### src/rtl/lsu_mem_stage.sv
`default_nettype none
// ============================================================================
// Module  : lsu_mem_stage
// Brief   : MEM-stage load/store unit driving a word-addressed req/ready bus.
// Rev     : 1.0  initial release
// ============================================================================
module lsu_mem_stage #(
    parameter int TIMEOUT_CYCLES = 255
) (
    input  logic        clk,
    input  logic        rst_n,
    input  logic        MemWriteM,
    input  logic [1:0]  ResultSrcM,
    input  logic [2:0]  funct3M,
    input  logic [31:0] ALUResultM,
    input  logic [31:0] WriteDataM,
    output logic        mem_req,
    output logic        mem_we,
    output logic [31:0] mem_addr,
    output logic [3:0]  mem_be,
    output logic [31:0] mem_wdata,
    input  logic        mem_ready,
    input  logic [31:0] mem_rdata,
    output logic        StallM,
    output logic [31:0] ReadDataM,
    output logic        MisalignM,
    output logic        BusErrM
);

    localparam logic [1:0]  c_IDLE = 2'd0;
    localparam logic [1:0]  c_BUSY = 2'd1;
    localparam logic [1:0]  c_DONE = 2'd2;
    localparam logic [15:0] c_LAST = 16'(TIMEOUT_CYCLES - 1);

    logic [1:0]  r_state;
    logic [15:0] r_count;
    logic [2:0]  r_funct3;
    logic [1:0]  r_offset;

    logic        w_load;
    logic        w_access;
    logic        w_legal;
    logic        w_misalign;
    logic        w_start;
    logic [3:0]  w_be;
    logic [31:0] w_wdata;
    logic [7:0]  w_byte;
    logic [15:0] w_half;
    logic [31:0] w_load_data;

    assign w_load   = (ResultSrcM == 2'b01);
    assign w_access = MemWriteM | w_load;

    always_comb begin
        w_legal = 1'b0;
        case (funct3M)
            3'b000, 3'b001, 3'b010: w_legal = 1'b1;
            3'b100, 3'b101:         w_legal = ~MemWriteM;
            default:                w_legal = 1'b0;
        endcase
    end

    assign w_misalign = ((funct3M[1:0] == 2'b01) && ALUResultM[0]) ||
                        ((funct3M[1:0] == 2'b10) && (ALUResultM[1:0] != 2'b00));

    assign w_start = (r_state == c_IDLE) && w_access && w_legal && !w_misalign;

    // Gated by rst_n so the pipeline is released the moment reset asserts
    assign StallM = rst_n & (w_start | (r_state == c_BUSY));

    always_comb begin
        w_be    = 4'b1111;
        w_wdata = WriteDataM;
        case (funct3M[1:0])
            2'b00: begin
                w_be    = 4'b0001 << ALUResultM[1:0];
                w_wdata = {4{WriteDataM[7:0]}};
            end
            2'b01: begin
                w_be    = 4'b0011 << ALUResultM[1:0];
                w_wdata = {2{WriteDataM[15:0]}};
            end
            default: begin
                w_be    = 4'b1111;
                w_wdata = WriteDataM;
            end
        endcase
    end

    // Lane selection uses the offset captured at request time, not the live address
    always_comb begin
        case (r_offset)
            2'd0:    w_byte = mem_rdata[7:0];
            2'd1:    w_byte = mem_rdata[15:8];
            2'd2:    w_byte = mem_rdata[23:16];
            default: w_byte = mem_rdata[31:24];
        endcase
        w_half = r_offset[1] ? mem_rdata[31:16] : mem_rdata[15:0];
        case (r_funct3)
            3'b000:  w_load_data = {{24{w_byte[7]}}, w_byte};
            3'b001:  w_load_data = {{16{w_half[15]}}, w_half};
            3'b100:  w_load_data = {24'h0, w_byte};
            3'b101:  w_load_data = {16'h0, w_half};
            default: w_load_data = mem_rdata;
        endcase
    end

    always_ff @(posedge clk or negedge rst_n) begin
        if (!rst_n) begin
            r_state   <= c_IDLE;
            r_count   <= 16'h0;
            r_funct3  <= 3'b000;
            r_offset  <= 2'b00;
            mem_req   <= 1'b0;
            mem_we    <= 1'b0;
            mem_addr  <= 32'h0;
            mem_be    <= 4'h0;
            mem_wdata <= 32'h0;
            ReadDataM <= 32'h0;
            MisalignM <= 1'b0;
            BusErrM   <= 1'b0;
        end else begin
            MisalignM <= 1'b0;
            BusErrM   <= 1'b0;
            case (r_state)
                c_IDLE: begin
                    if (w_access) begin
                        if (!w_legal) begin
                            BusErrM   <= 1'b1;
                            ReadDataM <= 32'h0;
                            r_state   <= c_DONE;
                        end else if (w_misalign) begin
                            MisalignM <= 1'b1;
                            ReadDataM <= 32'h0;
                            r_state   <= c_DONE;
                        end else begin
                            mem_req   <= 1'b1;
                            mem_we    <= MemWriteM;
                            mem_addr  <= {ALUResultM[31:2], 2'b00};
                            mem_be    <= w_be;
                            mem_wdata <= w_wdata;
                            r_funct3  <= funct3M;
                            r_offset  <= ALUResultM[1:0];
                            r_count   <= 16'h0;
                            r_state   <= c_BUSY;
                        end
                    end
                end
                c_BUSY: begin
                    if (mem_ready) begin
                        mem_req <= 1'b0;
                        if (!mem_we) begin
                            ReadDataM <= w_load_data;
                        end
                        r_state <= c_DONE;
                    end else if (r_count == c_LAST) begin
                        mem_req   <= 1'b0;
                        ReadDataM <= 32'h0;
                        BusErrM   <= 1'b1;
                        r_state   <= c_DONE;
                    end else begin
                        r_count <= r_count + 16'h1;
                    end
                end
                c_DONE: begin
                    r_state <= c_IDLE;
                end
                default: begin
                    r_state <= c_IDLE;
                end
            endcase
        end
    end

endmodule
`default_nettype wire

### config.mk
export PLATFORM = asap7
export DESIGN_NAME = lsu_mem_stage
export DESIGN_NICKNAME = d
export VERILOG_FILES = /design/src/rtl/lsu_mem_stage.sv
export SDC_FILE = /design/constraint.sdc
export NUM_CORES = 1
export LEC_CHECK = 0
export BUFFER_PORTS_ARGS = -buffer_cell BUFx2_ASAP7_75t_R
export CORE_MARGIN = 2
export CORE_UTILIZATION = 58
export CORNER = TC
export CTS_BUF_LIST = BUFx16f_ASAP7_75t_R
export DETAILED_ROUTE_END_ITERATION = 7
export PLACE_DENSITY = 0.85
export SYNTH_ARGS = -nofsm -noshare
export SYNTH_HDL_FRONTEND = slang
export SYNTH_SLANG_ARGS = --single-unit
### constraint.sdc
# times in ps, capacitances in fF
create_clock -name clk -period 430 [get_ports clk]
set_input_delay 43 -clock clk [delete_from_list [all_inputs] [get_ports clk]]
set_output_delay 43 -clock clk [all_outputs]
set_load 1 [all_outputs]
# [Word level (Yosys, flattened, before mapping)]
# Index checks and enable logic that the tools add are counted.
[word_totals] reg_bits=125 inputBits=105 out_inout_bits=105 word_cells=103
[classes] n_addsub=1 eq_ne=22 shifts=2 mux=40 n_bitwise=5 n_reduce_logical=21
[op_table] cell="32-bit two-way mux" n=6
[op_table] cell="32-bit case mux with 2 select lines" n=2
[op_table] cell="32-bit case mux with 4 select lines" n=1
[op_table] cell="16-bit two-way mux" n=6
[op_table] cell="16-bit case mux with 2 select lines" n=1
[op_table] cell="8-bit case mux with 3 select lines" n=1
[op_table] cell="16-bit by 1-bit adder with 16-bit output, second input constant" n=1
[op_table] cell="16-bit by 8-bit equality test with 1-bit output, second input constant" n=1
[op_table] cell="1-bit two-way mux" n=13
[op_table] cell="3-bit equality test, second input constant" n=4
[op_table] cell="2-bit two-way mux" n=5
[op_table] cell="2-bit != test, second input constant" n=5
[op_table] cell="5-bit AND reduction" n=2
[op_table] cell="2-bit by 1-bit equality test with 1-bit output, second input constant" n=4
[op_table] cell="4-bit case mux with 2 select lines" n=1
[op_table] cell="3-bit by 1-bit equality test with 1-bit output, second input constant" n=2
[op_table] cell="2-bit logical NOT" n=3
[op_table] cell="3-bit logical NOT" n=2
[op_table] cell="3-bit != test, second input constant" n=2
[op_table] cell="1-bit case mux with 2 select lines" n=3
[op_table] cell="6-bit AND reduction" n=1
[op_table] cell="1-bit logical AND" n=5
[op_table] cell="2-bit equality test, second input constant" n=2
[op_table] cell="2-bit case mux with 2 select lines" n=1
[op_table] cell="14 further kinds" n=17

# [Depth between registers and ports, before layout]
# Gate-level depths: netlist of run 1.
[logic_depth] depth_word=7 mapped_depth=8 mapped_depth_nobuf=5

# [Least setup slack after synthesis of run 1]
# OpenSTA, ideal clock, no wires.
[synth_timing] path_type="in2out" from="in ALUResultM[1]" to="out StallM" arrival_time_ps=243.8 t_required_ps=387.0 setup_slack_ps=143.2 path_stages=7 n_path_buf=3 path_cell_list="BUFx3 OR4x1 NAND2x1 AND4x2 BUFx3 BUFx3 OA21x2"
[synth_between] elab_chain_cells=7
[synth_lines] element="start, declared" line="15" text="input logic [31:0] ALUResultM,"
[synth_lines] element="2-bit nonzero test" line="64" text="((funct3M[1:0] == 2'b10) && (ALUResultM[1:0] != 2'b00));"
[synth_lines] element="1-bit logical AND" line="64"
[synth_lines] element="1-bit logical OR" line="63" text="assign w_misalign = ((funct3M[1:0] == 2'b01) && ALUResultM[0]) ||"
[synth_lines] element="1-bit logical NOT" line="66" text="assign w_start = (r_state == c_IDLE) && w_access && w_legal && !w_misalign;"
[synth_lines] element="1-bit logical AND" line="66"
[synth_lines] element="1-bit OR" line="69" text="assign StallM = rst_n & (w_start | (r_state == c_BUSY));"
[synth_lines] element="1-bit bitwise AND" line="69"
[synth_lines] element="end, declared" line="24" text="output logic StallM,"
# Every way passes these cells.

# [Worst setup path after layout of run 1]
[layout_timing] from="reg r_offset[1]" to="reg ReadDataM[28]"
[layout_between] elab_chain_cells=6 elab_cells_between_ends=9 classes_between="eq/ne: 2; mux: 6; reduce/logical: 1"
[layout_lines] element="start, declared" line="38" text="logic [1:0] r_offset;"
[layout_lines] element="start signal, assigned" line="143" text="r_offset <= ALUResultM[1:0];"
[layout_lines] element="2-bit equality test (tied with other cells)" line="92" text="case (r_offset)"
[layout_lines] element="8-bit case mux with 3 select lines" line="92"
[layout_lines] element="32-bit case mux with 4 select lines (*)" line="99" text="case (r_funct3)"
[layout_lines] element="32-bit two-way mux (*)" line="152" text="if (!mem_we) begin"
[layout_lines] element="32-bit two-way mux (*)" line="150" text="if (mem_ready) begin"
[layout_lines] element="32-bit case mux with 2 select lines (*)" line="125" text="case (r_state)"
[layout_lines] element="end signal, assigned" line="153" text="ReadDataM <= w_load_data;"
[layout_lines] element="end, declared" line="25" text="output logic [31:0] ReadDataM,"
# Every way passes the cells marked *; elsewhere a longest branch is shown, timed or not. The select of a mux whose other input is x is not followed.
# A chain may end at the register's enable or synchronous reset.

==> results of run 1 <==
## stage by stage
| stage | cells | setup slack [ps] | power [mW] | utilization |
|---|---|---|---|---|
| final | 1147 | 79.5 | 1.56 | 0.752 |
| after CTS | 1147 | 87.7 | 1.57 | 0.752 |
| after global placement | 1115 | 93.3 | 1.10 | 0.712 |
| after global routing | 1147 | 70.5 | 1.61 | 0.752 |
| after detailed placement | 1115 | 88.7 | 1.10 | 0.712 |
| after floorplan | 845 | 143 | 0.921 | - |
## sequential cells by signal, indices dropped and copies added, names as in the netlist
signal     count
mem_addr      30
mem_wdata     32
mem_be         4
mem_req        1
BusErrM        1
ReadDataM     32
mem_we         1
r_funct3       3
r_offset       2
MisalignM      1
r_count       16
r_state        2
## cell type report
class,instances,area [um^2]
Tie cell,127,5.55
Inverter,135,5.92
Clock buffer,17,5.45
Fill cell,872,42.1
Multi-Input combinational cell,413,42.6
Tap cell,96,2.80
Timing Repair Buffer,219,16.3
Clock inverter,15,1.25
Sequential cell,125,47.4
## Yosys cell counts (all sizes together)
master and instances:
OR5 3, XOR2 1, NOR3 1, DFFASRHQN 125, OA211 25, OAI21 17, OA21 30, AOI22 1
AO22 13, OR3 29, AND2 61, AND5 1, OR2 23, TIEHI 1, OA31 2, BUF 45
AO32 9, AOI21 18, TIELO 1, OA22 7, OR4 4, NOR2 11, NAND3 1, NAND2 27
AND3 16, AOI211 2, INV 135, AO221 23, AND4 6, AO21 82
## logic make-up after synthesis
| family | count (synthesis) | share of synthesized area |
|---|---|---|
| AND/OR/NAND/NOR | 183 | 0.165 |
| AO/OA/AOI/OAI | 229 | 0.258 |
| XOR/XNOR | 1 | 0.00160 |
| flip-flops | 125 | 0.473 |
| buffers and inverters | 180 | 0.101 |
| other | 2 | 0.000873 |
## worst max-delay path, delay by kind of cell (launching register included)
| family | cells | cell delay (ps) |
|---|---|---|
| AO/OA/AOI/OAI | 3 | 189 |
| flip-flops | 1 | 58 |
| buffers and inverters | 1 | 48 |
| AND/OR/NAND/NOR | 1 | 32 |
## power groups by stage
stage          combinational, mW  clock, mW  sequential [mW]
2_1_floorplan              0.418          0            0.503
6_report                   0.585      0.461            0.515
3_3_place_gp               0.580          0            0.518
4_1_cts                    0.588      0.464            0.515
5_1_grt                    0.617      0.477            0.521
3_5_place_dp               0.585          0            0.520
## how the worst max path moves through the flow
stage | depth (start not counted) | endpoint | from | slack, ps
floorplan | 7 | StallM | ALUResultM[1] | 143
global placement | 5 | ReadDataM[28]$_DFFE_PN0P_ | r_offset[1]$_DFFE_PN0P_ | 93
detailed placement | 5 | ReadDataM[28]$_DFFE_PN0P_ | r_offset[1]$_DFFE_PN0P_ | 89
CTS | 5 | ReadDataM[22]$_DFFE_PN0P_ | r_offset[1]$_DFFE_PN0P_ | 88
global route | 5 | ReadDataM[28]$_DFFE_PN0P_ | r_offset[1]$_DFFE_PN0P_ | 70
finish | 5 | ReadDataM[28]$_DFFE_PN0P_ | r_offset[1]$_DFFE_PN0P_ | 79
## routing by layer
metal / track usage / routed length (um) / vias up
M1: - / - / 2919
M4: 0.0474 / 334 / 166
M7: 0 / 0 / -
M2: 0.211 / 813 / 4204
M3: 0.186 / 1140 / 670
M5: 0.0545 / 199 / 0
M6: 0 / 0 / 0
==> results.yml, run 1 <==
die:
  start_util: 0.592
  die_height_um: 17.1
  core_um2: 169
  io_pins: 210
  die_w_um: 17.1
  dieArea_um2: 294
  rows: 48
power_and_ir_drop:
  p_clk_frac: 0.295
  power_frac_comb: 0.375
  p_seq_frac: 0.330
  power_density_nw_per_um2: 12300
  internal_power_mw: 1.03
  leakagePower_nw: 94.2
  swShare: 0.338
  p_switching_mw: 0.527
  peakVddDrop_uv: 3890
setup_path:
  r2r-end: "ReadDataM[28]$_DFFE_PN0P_"
  cp-end-kind: "flop"
  worstPathArrival_ps: 388
  critPathSlowestCell: "AOI211x1"
  critPathMaxFanout: 16
  reg2reg_slack_ps: 79
  ff2ff_path_depth: 5
  path_cells: "INVx1 > OA211x2 > OR3x1 > AOI211x1 > AO221x2"
  cp-start-kind: "flop"
  cp_slowest_stage_delay_ps: 70
  r2r_start: "r_offset[1]$_DFFE_PN0P_"
  crit_type: "flop to flop"
  required_ps: 467
sta:
  setup_viol: 0
  skew_ps: 6.86
  worstMarginPinSlew_ps: 187
  tns_ps: 0
  final_max_slew_viol_count: 0
  slew_headroom: 0.416
  timing.hold.ws_ps: 12.5
  hold_viol: 0
  fmax_mhz: 2850
  period_needed_ps: 351
  grt_setup_unrepaired: "no"
  fin_crit_sh: 0.815
synth:
  synth-seq-area-share: 0.473
  netlist_area_um2: 100
  synth_top_area_frac: 0.473
  ys_top_cells_by_area: "DFFASRHQNx1 47%, INVx1 5.8%, AND2x2 5.3%"
  synthCells: 720
  avgSynthCellArea_um2: 0.139
  synth.ff_latch_count: 125
  yosys_warnings: 1
  synth_cell_types: 37
  synth_top_area_cell: "DFFASRHQNx1"
route:
  drtIter0Drc: 283
  drc: 0
  firstDrtPassIters: 4
  wl_um: 2490
  wl_per_cell_um: 2.17
  routed_via_density: 6.94
  final_antenna_net_count: 0
  via_count: 7959
final_layout:
  finalNetCount: 1143
  area_delta_synth_final_pct: 27.0
  n_antenna_cell: 0
  final_cell_mix: "206 x BUFx2, 134 x INVx1, 125 x DFFASRHQNx1, 125 x TIEHIx1, 61 x AND2x2"
  drive_gt1_frac: 0.422
  final_common_cell: "BUFx2"
  postLayoutCellArea_um2: 127
clock_network:
  insertion_delay_ps: 60
  post-cts-setup-buffers: 0
  cts_buffer_depth: 2
  postCtsResizedCells: 0
  clock_sinks: 125
  clk_pin_slew_ps: 11
  postCtsHoldBufs: 0
  cts_max_level: 4
  cts_root_buffer: "BUFx16f"
  cts_tree: "done"
  cts_buffers: 17
place:
  place.gp.congestion: 0.565
  portBuffers: 207
  postPlaceCellArea_um2: 121
  dpl.hpwl_um: 1900
hold_path:
  hold_class: "primary input to flop"
  min_to: "ReadDataM[16]$_DFFE_PN0P_"
  hp-start: "mem_rdata[16]"
  hold-path-cell-count: 2
global_routing:
  grt_pass1_wl_um: 3840
  grt_overflow_total: 0
  grt_max_degree: 80
  grt_use_total: 0.101
  grt_pass1_vias: 7177
outcome:
  outcome: "complete, no violations"
flow_run:
  maxCapViolations: 0
(Power assumes the default switching activity.)
==> inputs of run 2 (changes only) <==
--- a/config.mk
+++ b/config.mk
@@ -7,11 +7,11 @@
 export LEC_CHECK = 0
 export BUFFER_PORTS_ARGS = -buffer_cell BUFx2_ASAP7_75t_R
 export CORE_MARGIN = 2
-export CORE_UTILIZATION = 58
+export CORE_UTILIZATION = 49
 export CORNER = TC
 export CTS_BUF_LIST = BUFx16f_ASAP7_75t_R
 export DETAILED_ROUTE_END_ITERATION = 7
-export PLACE_DENSITY = 0.85
+export PLACE_DENSITY = 0.77
 export SYNTH_ARGS = -nofsm -noshare
 export SYNTH_HDL_FRONTEND = slang
 export SYNTH_SLANG_ARGS = --single-unit
==> constraint.sdc (replaced) <==
# times in ps, capacitances in fF
create_clock -name clk -period 290 [get_ports clk]
set_input_delay 29 -clock clk [delete_from_list [all_inputs] [get_ports clk]]
set_output_delay 29 -clock clk [all_outputs]
set_load 1 [all_outputs]
==> run 2 against run 1 <==
Sequential power rose by 46%; fmax rose by 25%; die area rose by 14%.
==> results.yml, run 2 (synthesis gave the netlist of run 1 again) <==
outcome:
  outcome: "complete, no violations"
route:
  firstDrtPassIters: 4
  final_antenna_net_count: 0
  wl_per_cell_um: 2.18
  via_count: 8170
  routed_via_density: 6.82
  drc: 0
  wl_um: 2610
  drtIter0Drc: 215
sta:
  worstMarginPinSlew_ps: 158
  skew_ps: 5.78
  hold_viol: 0
  fmax_mhz: 3580
  fin_crit_sh: 0.964
  grt_setup_unrepaired: "no"
  final_max_slew_viol_count: 0
  tns_ps: 0
  period_needed_ps: 280
  slew_headroom: 0.505
  setup_viol: 0
global_routing:
  grt_overflow_total: 0
  grt_use_total: 0.0924
  grt_pass1_wl_um: 4000
  grt_max_degree: 90
  grt_pass1_vias: 7355
die:
  core_um2: 199
  die_w_um: 18.3
  die_height_um: 18.3
  rows: 52
  start_util: 0.503
  io_pins: 210
  dieArea_um2: 335
setup_path:
  critPathMaxFanout: 7
  worstPathArrival_ps: 329
  cp-end-kind: "flop"
  crit_type: "flop to flop"
  required_ps: 339
  cp-start-kind: "flop"
clock_network:
  cts_buffers: 17
  cts_root_buffer: "BUFx16f"
  cts_buffer_depth: 2
  cts_max_level: 4
  insertion_delay_ps: 60
  clk_pin_slew_ps: 11
  cts_tree: "done"
  clock_sinks: 125
final_layout:
  area_delta_synth_final_pct: 31.1
  finalNonFillerCells: 1198
  num-fill-cells: 1073
  final_common_cell: "BUFx2"
  postLayoutCoreUtil: 0.659
  largestRegisters: "ReadDataM x32, mem_wdata x32, mem_addr x30"
  final_cell_mix: "217 x BUFx2, 134 x INVx1, 125 x DFFASRHQNx1, 125 x TIEHIx1, 61 x AND2x2"
  finalNetCount: 1187
  postLayoutCellArea_um2: 131
  drive_gt1_frac: 0.446
  n_antenna_cell: 0
place:
  dpl.hpwl_um: 2020
  postPlaceCellArea_um2: 124
  dp.cells: 1155
  portBuffers: 207
  place.gp.congestion: 0.586
power_and_ir_drop:
  p_seq_frac: 0.319
  peakVddDrop_uv: 6850
  internal_power_mw: 1.56
  p_clk_frac: 0.290
  p_switching_mw: 0.792
  leakagePower_nw: 101
  power_frac_comb: 0.390
  swShare: 0.337
  power_density_nw_per_um2: 17900
hold_path:
  hold_class: "primary input to flop"
flow_run:
  maxCapViolations: 0
==> run 2: per-layer routing <==
layer  routed length [um]  part of all wire  vias up  track usage
M7                      0                 0        -            0
M6                      0                 0        0            0
M5                    165             0.063        0       0.0398
M4                    355              0.14      157       0.0440
M3                   1190              0.46      652        0.174
M2                    900              0.34     4355        0.199
M1                      -                 -     3006            -
==> run 2: stage by stage <==
| stage | setup WS (ps) | total power [mW] | hold slack [ps] |
|---|---|---|---|
| after floorplan | 8.42 | 1.37 | 7.84 |
| after global placement | 8.89 | 1.66 | 24.6 |
| after detailed placement | 4.16 | 1.67 | 24.7 |
| after CTS | 1.60 | 2.36 | 0.587 |
| after global routing | 3.82 | 2.43 | 0.860 |
| final | 10.4 | 2.35 | 1.84 |
==> run 2: area by class of cell <==
type	instances	area, um^2	area share
repair buffers	263	20.3	0.154
inverters	135	5.92	0.0450
multi-input cells	413	42.6	0.324
clock buffers	17	5.45	0.0415
well taps	104	3.03	0.0231
clock inverters	14	1.20	0.00910
tie cells	127	5.55	0.0423
flip-flops and latches	125	47.4	0.361
==> run 2: critical path: stages, from the launching register on <==
cell and delay (ps):
DFFASRHQNx1 71, OR4x1 43, OR5x2 63, OR3x1 41
OA21x2 27, OA21x2 23
==> run 2: what timing repair did <==
action	in CTS	in global routing
endpoints found under the setup margin	1	30
gates cloned	0	0
setup buffers	1	0
hold buffers	11	0
hold endpoints to repair	10	0
gates resized for setup	0	2
pin swaps	0	1
==> run 2: power by group through the flow <==
stage | clock network, mW | logic [mW] | registers, mW
2_1_floorplan | 0 | 0.620 | 0.746
3_3_place_gp | 0 | 0.910 | 0.755
3_5_place_dp | 0 | 0.915 | 0.758
4_1_cts | 0.686 | 0.922 | 0.751
5_1_grt | 0.704 | 0.965 | 0.759
6_report | 0.682 | 0.917 | 0.750
==> run 2: path summary, 6_finish.rpt <==
| path | startpoint | end | slack (ps) | cells past startpoint |
|---|---|---|---|---|
| worst max-delay path | r_count[5]$_DFFE_PN0P_ | r_count[11]$_DFFE_PN0P_ | 10 | 5 |
| worst min-delay path | mem_rdata[23] | ReadDataM[23]$_DFFE_PN0P_ | 2 | 2 |
| worst max register to register | r_count[5]$_DFFE_PN0P_ | r_count[11]$_DFFE_PN0P_ | 10 | 5 |
| worst min register to register | ReadDataM[9]$_DFFE_PN0P_ | ReadDataM[9]$_DFFE_PN0P_ | 57 | 1 |
| max in group asynchronous | rst_n | mem_wdata[14]$_DFFE_PN0P_ | 199 | 4 |
| min in group asynchronous | rst_n | mem_addr[12]$_DFFE_PN0P_ | 13 | 4 |
==> inputs of run 3 (changes only) <==
--- a/config.mk
+++ b/config.mk
@@ -7,11 +7,11 @@
 export LEC_CHECK = 0
 export BUFFER_PORTS_ARGS = -buffer_cell BUFx2_ASAP7_75t_R
 export CORE_MARGIN = 2
-export CORE_UTILIZATION = 49
+export CORE_UTILIZATION = 54
 export CORNER = TC
 export CTS_BUF_LIST = BUFx16f_ASAP7_75t_R
 export DETAILED_ROUTE_END_ITERATION = 7
-export PLACE_DENSITY = 0.77
+export PLACE_DENSITY = 0.8
 export SYNTH_ARGS = -nofsm -noshare
 export SYNTH_HDL_FRONTEND = slang
 export SYNTH_SLANG_ARGS = --single-unit
==> constraint.sdc (replaced) <==
# times in ps, capacitances in fF
create_clock -name clk -period 300 [get_ports clk]
set_input_delay 30 -clock clk [delete_from_list [all_inputs] [get_ports clk]]
set_output_delay 30 -clock clk [all_outputs]
set_load 1 [all_outputs]
==> run 3 against run 2 <==
The flow now finishes with violations (negative hold slack); die area shrank 7.3%; worst hold slack worse by 2.7 ps; sequential share of layout area is 0.12 points higher; fmax shrank 2.9%; register-to-register slack improved by 2 ps; largest cell class unchanged; sequential power down 3.5%.
==> results.yml, run 3 (synthesis gave the netlist of run 1 again) <==
route:
  routed_via_density: 6.80
  drc: 0
  drtIter0Drc: 258
  final_antenna_net_count: 0
  firstDrtPassIters: 4
  via_count: 8087
  wl_um: 2520
  wl_per_cell_um: 2.12
outcome:
  violations: "negative hold slack"
  outcome: "complete, but fails checks"
final_layout:
  finalNonFillerCells: 1190
  drive_gt1_frac: 0.443
  n_antenna_cell: 0
  area_delta_synth_final_pct: 30.7
  largestRegisters: "ReadDataM x32, mem_wdata x32, mem_addr x30"
  postLayoutCoreUtil: 0.730
  final_cell_mix: "223 x BUFx2, 135 x INVx1, 125 x DFFASRHQNx1, 125 x TIEHIx1, 61 x AND2x2"
  finalNetCount: 1184
  final_common_cell: "BUFx2"
setup_path:
  critPathMaxFanout: 9
  cp-end-kind: "flop"
  required_ps: 338
  crit_type: "flop to flop"
  cp-start-kind: "flop"
  worstPathArrival_ps: 326
die:
  start_util: 0.559
  die_w_um: 17.6
  io_pins: 210
  dieArea_um2: 311
  die_height_um: 17.6
  core_um2: 179
  rows: 49
clock_network:
  clock_sinks: 125
  clk_pin_slew_ps: 12
  cts_tree: "done"
  insertion_delay_ps: 59
  cts_root_buffer: "BUFx16f"
  cts_max_level: 4
  cts_buffer_depth: 2
  cts_buffers: 17
place:
  portBuffers: 207
  dp.cells: 1140
  dpl.hpwl_um: 1930
  place.gp.congestion: 0.584
sta:
  grt_setup_unrepaired: "no"
  tns_ps: 0
  setup_viol: 0
  timing.hold.ws_ps: -0.880
  worstMarginPinSlew_ps: 230
  final_max_slew_viol_count: 0
  fmax_mhz: 3470
  period_needed_ps: 288
  slew_headroom: 0.280
  fin_crit_sh: 0.960
  hold_viol: 3
  skew_ps: 5.98
power_and_ir_drop:
  internal_power_mw: 1.50
  p_clk_frac: 0.290
  peakVddDrop_uv: 6140
  swShare: 0.335
  p_seq_frac: 0.321
  power_density_nw_per_um2: 17200
  power_frac_comb: 0.389
  p_switching_mw: 0.756
  leakagePower_nw: 99.3
flow_run:
  maxCapViolations: 0
global_routing:
  grt_use_total: 0.0966
  grt_overflow_total: 0
  grt_max_degree: 69
  grt_pass1_wl_um: 3830
  grt_pass1_vias: 7131
hold_path:
  hold_class: "primary input to flop"
[run 3: cell types whose count changed in the layout (fill, tap and decap cells not counted), moves of 3 or more]
cell and change:
BUFx2 +6, INVx2 +3, INVx5 -3, INVx3 -3, BUFx6f -3, BUFx3 -6
[run 3: power groups by stage]
stage / combinational [mW] / clock (mW) / sequential (mW)
after CTS: 0.881 / 0.659 / 0.724
after global placement: 0.869 / 0 / 0.729
final: 0.878 / 0.654 / 0.724
after floorplan: 0.599 / 0 / 0.721
after detailed placement: 0.874 / 0 / 0.731
after global routing: 0.927 / 0.676 / 0.731
[run 3: what timing repair did]
action	CTS	global route
endpoints found under the setup margin	0	11
gates resized for setup	0	1
endpoints found under the hold margin	8	7
hold buffers	10	7
setup buffers	0	1
[run 3: cell type report]
type	instances	area [um^2]
multi-input cells	413	42.7
clock buffers	17	5.45
well taps	98	2.86
fillers	974	48.3
repair buffers	260	19.7
tie cells	127	5.55
flip-flops and latches	125	47.4
inverters	135	5.92
clock inverters	15	1.41
[run 3: stage by stage]
stage | total power, mW | hold slack [ps] | worst slack, ps | area (um^2)
2_1_floorplan | 1.32 | 8.84 | 18.4 | 106
3_3_place_gp | 1.60 | 23.2 | 13.2 | 123
3_5_place_dp | 1.61 | 23.2 | 6.76 | 123
4_1_cts | 2.26 | 1.25 | 3.18 | 130
5_1_grt | 2.33 | 0.00575 | 3.88 | 131
6_report | 2.26 | -0.880 | 12.1 | 131
[run 3: per-layer routing]
| layer | routed length (um) | part of all wire | GRT usage |
|---|---|---|---|
| M3 | 1170 | 0.47 | 0.185 |
| M6 | 0 | 0 | 0 |
| M7 | 0 | 0 | 0 |
| M5 | 157 | 0.062 | 0.0370 |
| M4 | 324 | 0.13 | 0.0399 |
| M2 | 863 | 0.34 | 0.214 |
[run 3: critical path, cell delays in order (launching register included)]
cell and delay [ps]:
DFFASRHQNx1 64, AND4x1 35, AND3x1 35, AO21x1 42
BUFx3 37, OA31x2 31, OA21x2 21
[run 3: final timing paths]
check / startpoint / slack (ps) / cells past startpoint / end
worst min-delay path: mem_rdata[27] / -0.9 / 2 / ReadDataM[27]$_DFFE_PN0P_
min in group asynchronous: rst_n / 11 / 4 / r_count[13]$_DFFE_PN0P_
worst min register to register: ReadDataM[12]$_DFFE_PN0P_ / 56 / 1 / ReadDataM[12]$_DFFE_PN0P_
worst max register to register: r_count[13]$_DFFE_PN0P_ / 12 / 6 / r_count[15]$_DFFE_PN0P_
worst max-delay path: r_count[13]$_DFFE_PN0P_ / 12 / 6 / r_count[15]$_DFFE_PN0P_
max in group asynchronous: rst_n / 187 / 4 / mem_addr[9]$_DFFE_PN0P_
